**src/rtl/add_sub_acc.sv**
```systemverilog
// add_sub_acc: handshaked add/subtract accumulator.
// One operand is accepted in IDLE, applied to the accumulator in EXEC and the
// result is presented in HOLD until the downstream side accepts it.
// Subtraction is done as acc + ~operand + 1, so op doubles as the carry-in
// and cout reads as "no borrow" for subtracts.
module add_sub_acc #(
  parameter int WIDTH = 4
) (
  input  logic             clk,
  input  logic             rst,
  input  logic             in_valid,
  output logic             in_ready,
  input  logic             op,
  input  logic [WIDTH-1:0] operand,
  input  logic             clear,
  output logic [WIDTH-1:0] acc,
  output logic             cout,
  output logic             ovf,
  output logic             out_valid,
  input  logic             out_ready,
  output logic [3:0]       op_count
);

  typedef enum logic [1:0] {
    IDLE,
    EXEC,
    HOLD
  } state_t;

  state_t state_q, state_d;

  logic             accept;
  logic [WIDTH-1:0] operand_q;
  logic             op_q;
  logic [WIDTH-1:0] effOperand;
  logic [WIDTH:0]   sum;
  logic             ovfCalc;

  logic [WIDTH-1:0] acc_q;
  logic             cout_q;
  logic             ovf_q;
  logic [3:0]       opCount_q;

  // An operand is taken only on an edge where we advertise readiness.
  assign accept = in_valid && in_ready;

  // State register; reset drops any in-flight operation immediately.
  always_ff @(posedge clk or posedge rst) begin
    if (rst) begin
      state_q <= IDLE;
    end else begin
      state_q <= state_d;
    end
  end

  // Next-state logic: IDLE waits for an accepted operand, EXEC always lasts
  // one cycle, HOLD waits for the consumer.
  always_comb begin
    state_d = state_q;
    case (state_q)
      IDLE: if (accept) state_d = EXEC;
      EXEC: state_d = HOLD;
      HOLD: if (out_ready) state_d = IDLE;
      default: state_d = IDLE;
    endcase
  end

  // Handshake outputs; a pending clear or an active reset masks readiness.
  always_comb begin
    in_ready  = (state_q == IDLE) && !clear && !rst;
    out_valid = (state_q == HOLD);
  end

  // Capture the operation on the accept edge so later input changes are ignored.
  always_ff @(posedge clk or posedge rst) begin
    if (rst) begin
      operand_q <= '0;
      op_q      <= 1'b0;
    end else if (accept) begin
      operand_q <= operand;
      op_q      <= op;
    end
  end

  // Adder: invert the operand for subtract and feed op in as the carry.
  // Overflow is judged on the effective operands actually entering the adder.
  always_comb begin
    effOperand = op_q ? ~operand_q : operand_q;
    sum        = {1'b0, acc_q} + {1'b0, effOperand} + {{WIDTH{1'b0}}, op_q};
    ovfCalc    = (acc_q[WIDTH-1] == effOperand[WIDTH-1]) &&
                 (sum[WIDTH-1] != acc_q[WIDTH-1]);
  end

  // Accumulator, flags and operation counter: cleared on request while idle,
  // updated once per operation on the EXEC edge, otherwise held.
  always_ff @(posedge clk or posedge rst) begin
    if (rst) begin
      acc_q     <= '0;
      cout_q    <= 1'b0;
      ovf_q     <= 1'b0;
      opCount_q <= 4'd0;
    end else if (state_q == IDLE && clear) begin
      acc_q     <= '0;
      cout_q    <= 1'b0;
      ovf_q     <= 1'b0;
      opCount_q <= 4'd0;
    end else if (state_q == EXEC) begin
      acc_q     <= sum[WIDTH-1:0];
      cout_q    <= sum[WIDTH];
      ovf_q     <= ovfCalc;
      opCount_q <= opCount_q + 4'd1;
    end
  end

  assign acc      = acc_q;
  assign cout     = cout_q;
  assign ovf      = ovf_q;
  assign op_count = opCount_q;

endmodule

```
**config.mk**
```make
export PLATFORM = asap7
export DESIGN_NAME = add_sub_acc
export DESIGN_NICKNAME = d
export VERILOG_FILES = /design/src/rtl/add_sub_acc.sv
export SDC_FILE = /design/constraint.sdc
export NUM_CORES = 1
export LEC_CHECK = 0
export BUFFER_PORTS_ARGS = -buffer_cell BUFx2_ASAP7_75t_R
export CORE_MARGIN = 1
export CORE_UTILIZATION = 30
export CORNER = TC
export CTS_CLUSTER_DIAMETER = 10
export DETAILED_ROUTE_END_ITERATION = 10
export MAX_ROUTING_LAYER = M5
export PLACE_DENSITY = 0.55
export RECOVER_POWER = 100
export SKIP_CTS_REPAIR_TIMING = 1
export SYNTH_ARGS = -nofsm -noshare
export SYNTH_HDL_FRONTEND = slang
export SYNTH_SLANG_ARGS = --single-unit
```
**constraint.sdc**
```tcl
# times in ps, capacitances in fF
create_clock -name clk -period 610 [get_ports clk]
set_input_delay 30.5 -clock clk [delete_from_list [all_inputs] [get_ports clk]]
set_output_delay 30.5 -clock clk [all_outputs]
set_load 0.5 [all_outputs]
```
Yosys cells after proc, flatten, opt, wreduce, memory -nomap -nowiden --
Cells that the tools add are included. W data, S select, Z words.
Cells by class: bitwise gates (word level) 1, eq/ne operators 6, add/subtract/negate cells 3, reduce and logical (&&, ||, !) cells 10, multiplexer cells 12
Operator list (count):
- $mux W4 | 5
- $pmux W2 S3 | 1
- $add A4 B4 Y5 | 1
- $add A5 B1 Y5 | 1
- $logic_and A1 B1 Y1 | 5
- $add A4 B1 Y4 const B | 1
- $mux W1 | 4
- $mux W2 | 2
- $not A4 Y4 | 1
- $eq A2 B1 Y1 const B | 1
- $eq A2 B2 Y1 const B | 1
- $logic_not A1 Y1 | 2
- $logic_not A2 Y1 | 1
- $ne A2 B1 Y1 const B | 1
- $ne A2 B2 Y1 const B | 1
- $reduce_and A2 Y1 | 1
- $reduce_bool A2 Y1 | 1
- $eq A1 B1 Y1 | 1
- $ne A1 B1 Y1 | 1
Word-level totals: register bits 17, output and inout port bits 12, input bits 10, word-level logic and storage cells 39

Longest topological paths before layout --
Gate-level depths: netlist of the first run.
depth in word-level cells 8, gate-level depth with buffers 7, gate-level depth less buffers 7

Worst setup path before layout of the first run --
OpenSTA, ideal clock, no wires.
path kind reg2reg, start point register op_q, end point register cout_q (netlist: cout), setup time 28.2 ps, arrival time 252.8 ps, cell stages (with the launch flop) 8, period minus slack after synthesis 281.0 ps, path buffers 0, slack 329.0 ps, cells stage by stage DFFASRHQNx1 AND2x2 AO21x2 FAx1 INVx1 MAJx2 MAJx2 OAI22x1
On the way: longest elaborated chain between the ends 5
RTL lines:
- start, declared | line 34 | logic op_q;
- start signal, assigned | line 81 | op_q <= op;
- $mux W4 | line 88 | effOperand = op_q ? ~operand_q : operand_q;
- $add A4 B4 Y5 | line 89 | sum = {1'b0, acc_q} + {1'b0, effOperand} + {{WIDTH{1'b0}}, op_q};
- $add A5 B1 Y5 (*) | line 89
- $mux W1 (*) | line 107 | end else if (state_q == EXEC) begin
- $mux W1 (*) | line 102 | end else if (state_q == IDLE && clear) begin
- end signal, assigned | line 109 | cout_q <= sum[WIDTH];
- end, declared | line 40 | logic cout_q;
Every way passes the cells marked *; elsewhere a longest branch is shown, timed or not. The select of a mux whose other input is x is not followed. A chain may end at the register's enable or synchronous reset.

Worst setup path in the final report of the first run --
Ends and elaborated chain as after synthesis.

==> results of run 1 <==
==> layer usage <==
layer | part of all wire [%] | vias to the layer above | wire length (um) | track usage (%)
M1 | - | 410 | - | -
M2 | 47 | 571 | 126 | 10.9
M3 | 42 | 37 | 113 | 7.67
M4 | 6.7 | 10 | 18 | 1.57
M5 | 3.4 | 0 | 9 | 1.48
M6 | 0 | 0 | 0 | -
M7 | 0 | - | 0 | -
==> layout make-up <==
class	count	share of cell area, %
inverters	21	4.96
multi-input cells	64	37.0
repair buffers	25	9.83
clock buffers	4	1.57
tie cells	17	4.01
flip-flops and latches	17	34.8
well taps	50	7.87
==> per-stage QoR <==
stage	std cells	utilization (%)	area, um^2	total power [mW]	setup slack, ps
after floorplan	121	-	15.1	0.0741	329
after global placement	190	38.8	18.0	0.0806	325
after detailed placement	190	38.8	18.0	0.0810	323
after CTS	194	39.4	18.3	0.0984	325
after global routing	198	40.0	18.5	0.102	312
final	198	40.0	18.5	0.0977	324
==> registers in the layout, indices dropped and copies added (netlist names) <==
signal and count:
op_q 1, ovf 1, state_q 2, operand_q 4, cout 1, acc 4
op_count 4
==> synth_stat cells <==
master       count
AND2x2           4
AND3x1           5
AND4x1           2
AO21x1           8
AO21x2           1
AO221x2          1
AO22x1           1
AO32x1           1
AOI21x1          1
BUFx2            2
DFFASRHQNx1     17
FAx1             1
INVx1           21
MAJx2            4
NAND2x1          6
NOR2x1           4
NOR3x1           1
OA211x2          1
OA21x2           8
OAI21x1          2
OAI22x1          1
OR2x2            2
OR3x1            3
OR4x1            1
OR5x1            1
TIEHIx1          1
XNOR2x1          1
XNOR2x2          4
==> where the power goes <==
part	switching (mW)	internal, mW
sequential	0.00557	0.0297
combinational	0.0216	0.0231
clock	0.0111	0.00671
total	0.0383	0.0595
==> critical path: stages (launching register included) <==
cell and delay, ps:
DFFASRHQNx1 83, AND2x2 33, AO21x1 29, FAx1 32
INVx1 17, MAJx2 32, MAJx2 29, OAI22x1 14
==> path summary, 6_finish.rpt <==
kind / end / from / slack [ps] / depth (start not counted)
min in group asynchronous: state_q[0] / rst / 17 / 2
min: operand_q[3] / operand[3] / 3 / 2
max: cout / op_q / 324 / 7
max reg2reg: cout / op_q / 324 / 7
max in group asynchronous: ovf / rst / 564 / 2
min reg2reg: cout / cout / 56 / 1
==> kinds of logic (layout without fill, tap and decap cells) <==
logic type               Yosys count  count (layout)  synth area share (%)
AO/OA/AOI/OAI                     25              25                  18.3
XOR/XNOR                           5               5                  5.66
buffers and inverters             23              50                  7.38
AND/OR/NAND/NOR                   29              29                  18.6
flip-flops                        17              17                  44.7
adder cells (fa/ha/maj)            5               5                  5.06
other                              1              17                 0.303
==> impl_metrics.csv, run 1 <==
group,metric,value,unit
worst_setup_path,critPathLaunchType,"register",
sta,hold_viol_final,0,
final_layout,multiInputGateArea,6.85,um^2
cts,cts_buffers,3,
final_layout,syn2layout_area_growth,28.5,%
global_routing,grt_pass1_wl,448,um
cts,cts_max_path_buffers,2,
sta,maxSlewHeadroom,51.1,%
worst_setup_path,crit_type,"reg -> reg",
final_layout,diodes,0,
floorplanning,start_util,31.2,%
global_routing,grt_pass1_vias,993,
yosys,avgSynthCellArea,0.137,um^2
final_layout,fin_nets,160,
cts,htree_levels,1,
yosys,synth.top_cell.area_share,44.7,%
final_layout,final_common_cell,"BUFx2",
detailed_routing,viasPerCell,5.19,
cts,ctsRootBufferMaster,"BUFx2",
floorplanning,dieArea,79.8,um^2
place,dp_hpwl,207,um
global_routing,grt-ovfl-total,0,
yosys,yosysTopAreaCell,"DFFASRHQNx1",
place,place_congestion,0.530,
floorplanning,die_h,8.93,um
final_layout,nFillCells,267,
place,portBuffers,21,
yosys,synthDistinctLibCells,28,
power_and_ir_drop,leakagePower,12.3,nW
floorplanning,die_w,8.93,um
floorplanning,coreArea,46.3,um^2
sta,fin_crit_sh,46.9,%
detailed_routing,num_vias,1028,
sta,hold_slack,3.35,ps
detailed_routing,first_pass_iters,2,
sta,rsz0062_at_grt,"false",
global_routing,track_usage,5.73,%
detailed_routing,wl_per_cell,1.35,um
worst_setup_path,worstPathRequired,640,ps
cts,cts.sinks,17,
global_routing,grt_max_degree,19,
worst_setup_path,end_kind,"register",
detailed_routing,drt_iter0_markers,36,
yosys,ys_ff_latch,17,
min_path,min-delay-path-class,"in -> reg",
floorplanning,io_pins,22,
yosys,synth-seq-area-share,44.7,%
detailed_routing,drc,0,
status,status,"complete, no violations",
cts,insertion_delay,45,ps
detailed_routing,final_antenna_net_count,0,
yosys,yosys-top-cells-area,"DFFASRHQNx1 45%, INVx1 6.4%, OA21x2 5.7%, AO21x1 4.9%, XNOR2x2 4.4%",
sta,final-max-slew-violation-count,0,
sta,min_period,286,ps
detailed_routing,wirelength,268,um
cts,clk_pin_slew,31,ps
worst_setup_path,crit_arrival,316,ps
sta,max_freq,3.49,GHz
cts,cts_tree,"done",
final_layout,final_layout_size_suffix_gt1_share,35.8,%
final_layout,mostFrequentLayoutCells,"29 x BUFx2, 21 x INVx1, 17 x DFFASRHQNx1, 17 x TIEHIx1, 9 x AO21x1",
sta,tns,0,ps
sta,setup_violations,0,
yosys,synthCells,105,
flow_run,maxCapViolations,0,
yosys,synth_area,14.4,um^2
sta,tightest_slew,156,ps
yosys,ys_warn_count,1,
floorplanning,rows,25,
power_and_ir_drop,power_density,5270,mW/mm^2
sta,fin_worst_skew,3.59,ps
worst_setup_path,critical_path_peak_fanout,5,
final_layout,seq_area,6.44,um^2
power_and_ir_drop,peakVddDrop,928,uV
No activity file was read; power rests on OpenSTA's default activity.
==> inputs of run 2 (changes only) <==
Clock period 610 ps to 280 ps, I/O delays scaled along.
==> impl_metrics.csv, run 2 (synthesized netlist as in run 1, its figures left out) <==
group,metric,value,unit
status,status,"complete, no violations",
sta,maxSlewHeadroom,73.1,%
global_routing,grt_max_degree,18,
detailed_routing,drc,0,
detailed_routing,drt_iter0_markers,8,
floorplanning,die_w,8.93,um
final_layout,final_cells,215,
place,portBuffers,21,
sta,tightest_slew,86.0,ps
place,placed_cell_area,18.6,um^2
cts,htree_levels,1,
sta,final-max-slew-violation-count,0,
final_layout,fin_area,19.8,um^2
final_layout,post-route-util,42.9,%
global_routing,grt-ovfl-total,0,
worst_setup_path,r2r_cells,6,
cts,cts_tree,"done",
final_layout,syn2layout_area_growth,37.6,%
power_and_ir_drop,p_comb_share,49.1,%
final_layout,final_common_cell,"BUFx2",
sta,fin_worst_skew,3.16,ps
detailed_routing,final_antenna_net_count,0,
power_and_ir_drop,swShare,38.4,%
global_routing,grt_pass1_wl,449,um
place,dp_hpwl,215,um
global_routing,track_usage,5.85,%
power_and_ir_drop,peakVddDrop,1910,uV
floorplanning,coreArea,46.3,um^2
floorplanning,dieArea,79.8,um^2
power_and_ir_drop,leakagePower,13.8,nW
detailed_routing,num_vias,1115,
cts,ctsRootBufferMaster,"BUFx2",
flow_run,maxCapViolations,0,
worst_setup_path,end_kind,"register",
sta,max_freq,3.68,GHz
place,dp_slack,6.41,ps
final_layout,diodes,0,
detailed_routing,route.m3.wl,127,um
sta,tns,0,ps
sta,fin_crit_sh,97.0,%
power_and_ir_drop,clock_power_share,17.3,%
detailed_routing,wl_m2,115,um
worst_setup_path,worstPathRequired,312,ps
power_and_ir_drop,p_int,0.139,mW
global_routing,grt_pass1_vias,1022,
cts,cts.sinks,17,
cts,cts_max_path_buffers,2,
sta,rsz0062_at_grt,"false",
final_layout,final_layout_size_suffix_gt1_share,43.0,%
floorplanning,die_h,8.93,um
worst_setup_path,crit_type,"reg -> reg",
place,place_congestion,0.520,
cts,insertion_delay,46,ps
sta,setup_violations,0,
sta,hold_slack,2.04,ps
sta,fin_ws,8.50,ps
final_layout,fin_nets,177,
min_path,min-delay-path-class,"in -> reg",
power_and_ir_drop,p_seq_share,33.6,%
worst_setup_path,critPathLaunchType,"register",
worst_setup_path,crit_arrival,303,ps
floorplanning,rows,25,
power_and_ir_drop,power.total,0.225,mW
final_layout,mostFrequentLayoutCells,"42 x BUFx2, 21 x INVx1, 17 x DFFASRHQNx1, 17 x TIEHIx1",
detailed_routing,wl_per_cell,1.29,um
place,dp_cells,197,
cts,clk_pin_slew,32,ps
sta,min_period,272,ps
power_and_ir_drop,power_density,11300,mW/mm^2
detailed_routing,wl_m4,26,um
power_and_ir_drop,netSwitchingPower,0.0864,mW
min_path,hold_depth,3,
sta,hold_viol_final,0,
final_layout,nFillCells,265,
floorplanning,io_pins,22,
detailed_routing,first_pass_iters,2,
cts,cts_buffers,3,
detailed_routing,wirelength,278,um
detailed_routing,viasPerCell,5.19,
floorplanning,start_util,31.2,%
worst_setup_path,critical_path_peak_fanout,6,
==> run 2: cell count changes in the layout (fill, tap and decap cells not counted), sizes merged <==
cell	before	now
BUF	29	46
==> run 2: layout make-up <==
cell class / count / area (um^2) / area share, %
clock buffer: 4 / 0.292 / 1.47
tie: 17 / 0.744 / 3.75
tap: 50 / 1.46 / 7.35
sequential: 17 / 6.44 / 32.5
multi-input combinational: 64 / 6.87 / 34.6
inverter: 21 / 0.919 / 4.63
timing repair buffer: 42 / 3.12 / 15.7
==> run 2: worst paths after layout <==
kind                       start         end  slack, ps
max                         op_q      acc[3]          8
min                        clear        cout          2
max reg2reg                 op_q      acc[3]          8
min reg2reg                 cout        cout         57
max in group asynchronous    rst  state_q[1]        242
min in group asynchronous    rst  state_q[0]         14
==> run 2: critical path, cell delays in order (launching register included) <==
cell and delay (ps):
DFFASRHQNx1 70, BUFx3 27, XNOR2x2 45, OR5x1 49, OA21x2 19, OA211x2 38
OAI21x1 8
==> run 2: power by group through the flow <==
stage / clock [mW] / combinational [mW] / sequential, mW
floorplan: 0 / 0.0849 / 0.0764
global placement: 0 / 0.106 / 0.0773
detailed placement: 0 / 0.107 / 0.0775
CTS: 0.0389 / 0.107 / 0.0757
global route: 0.0421 / 0.117 / 0.0767
finish: 0.0389 / 0.111 / 0.0756
==> run 2: routing by layer <==
metal	vias up	part of all wire, %	track usage, %
M6	0	0	-
M1	443	-	-
M2	611	41	10.3
M4	11	9.4	1.89
M7	-	0	-
M3	50	46	8.16
M5	0	3.2	1.70
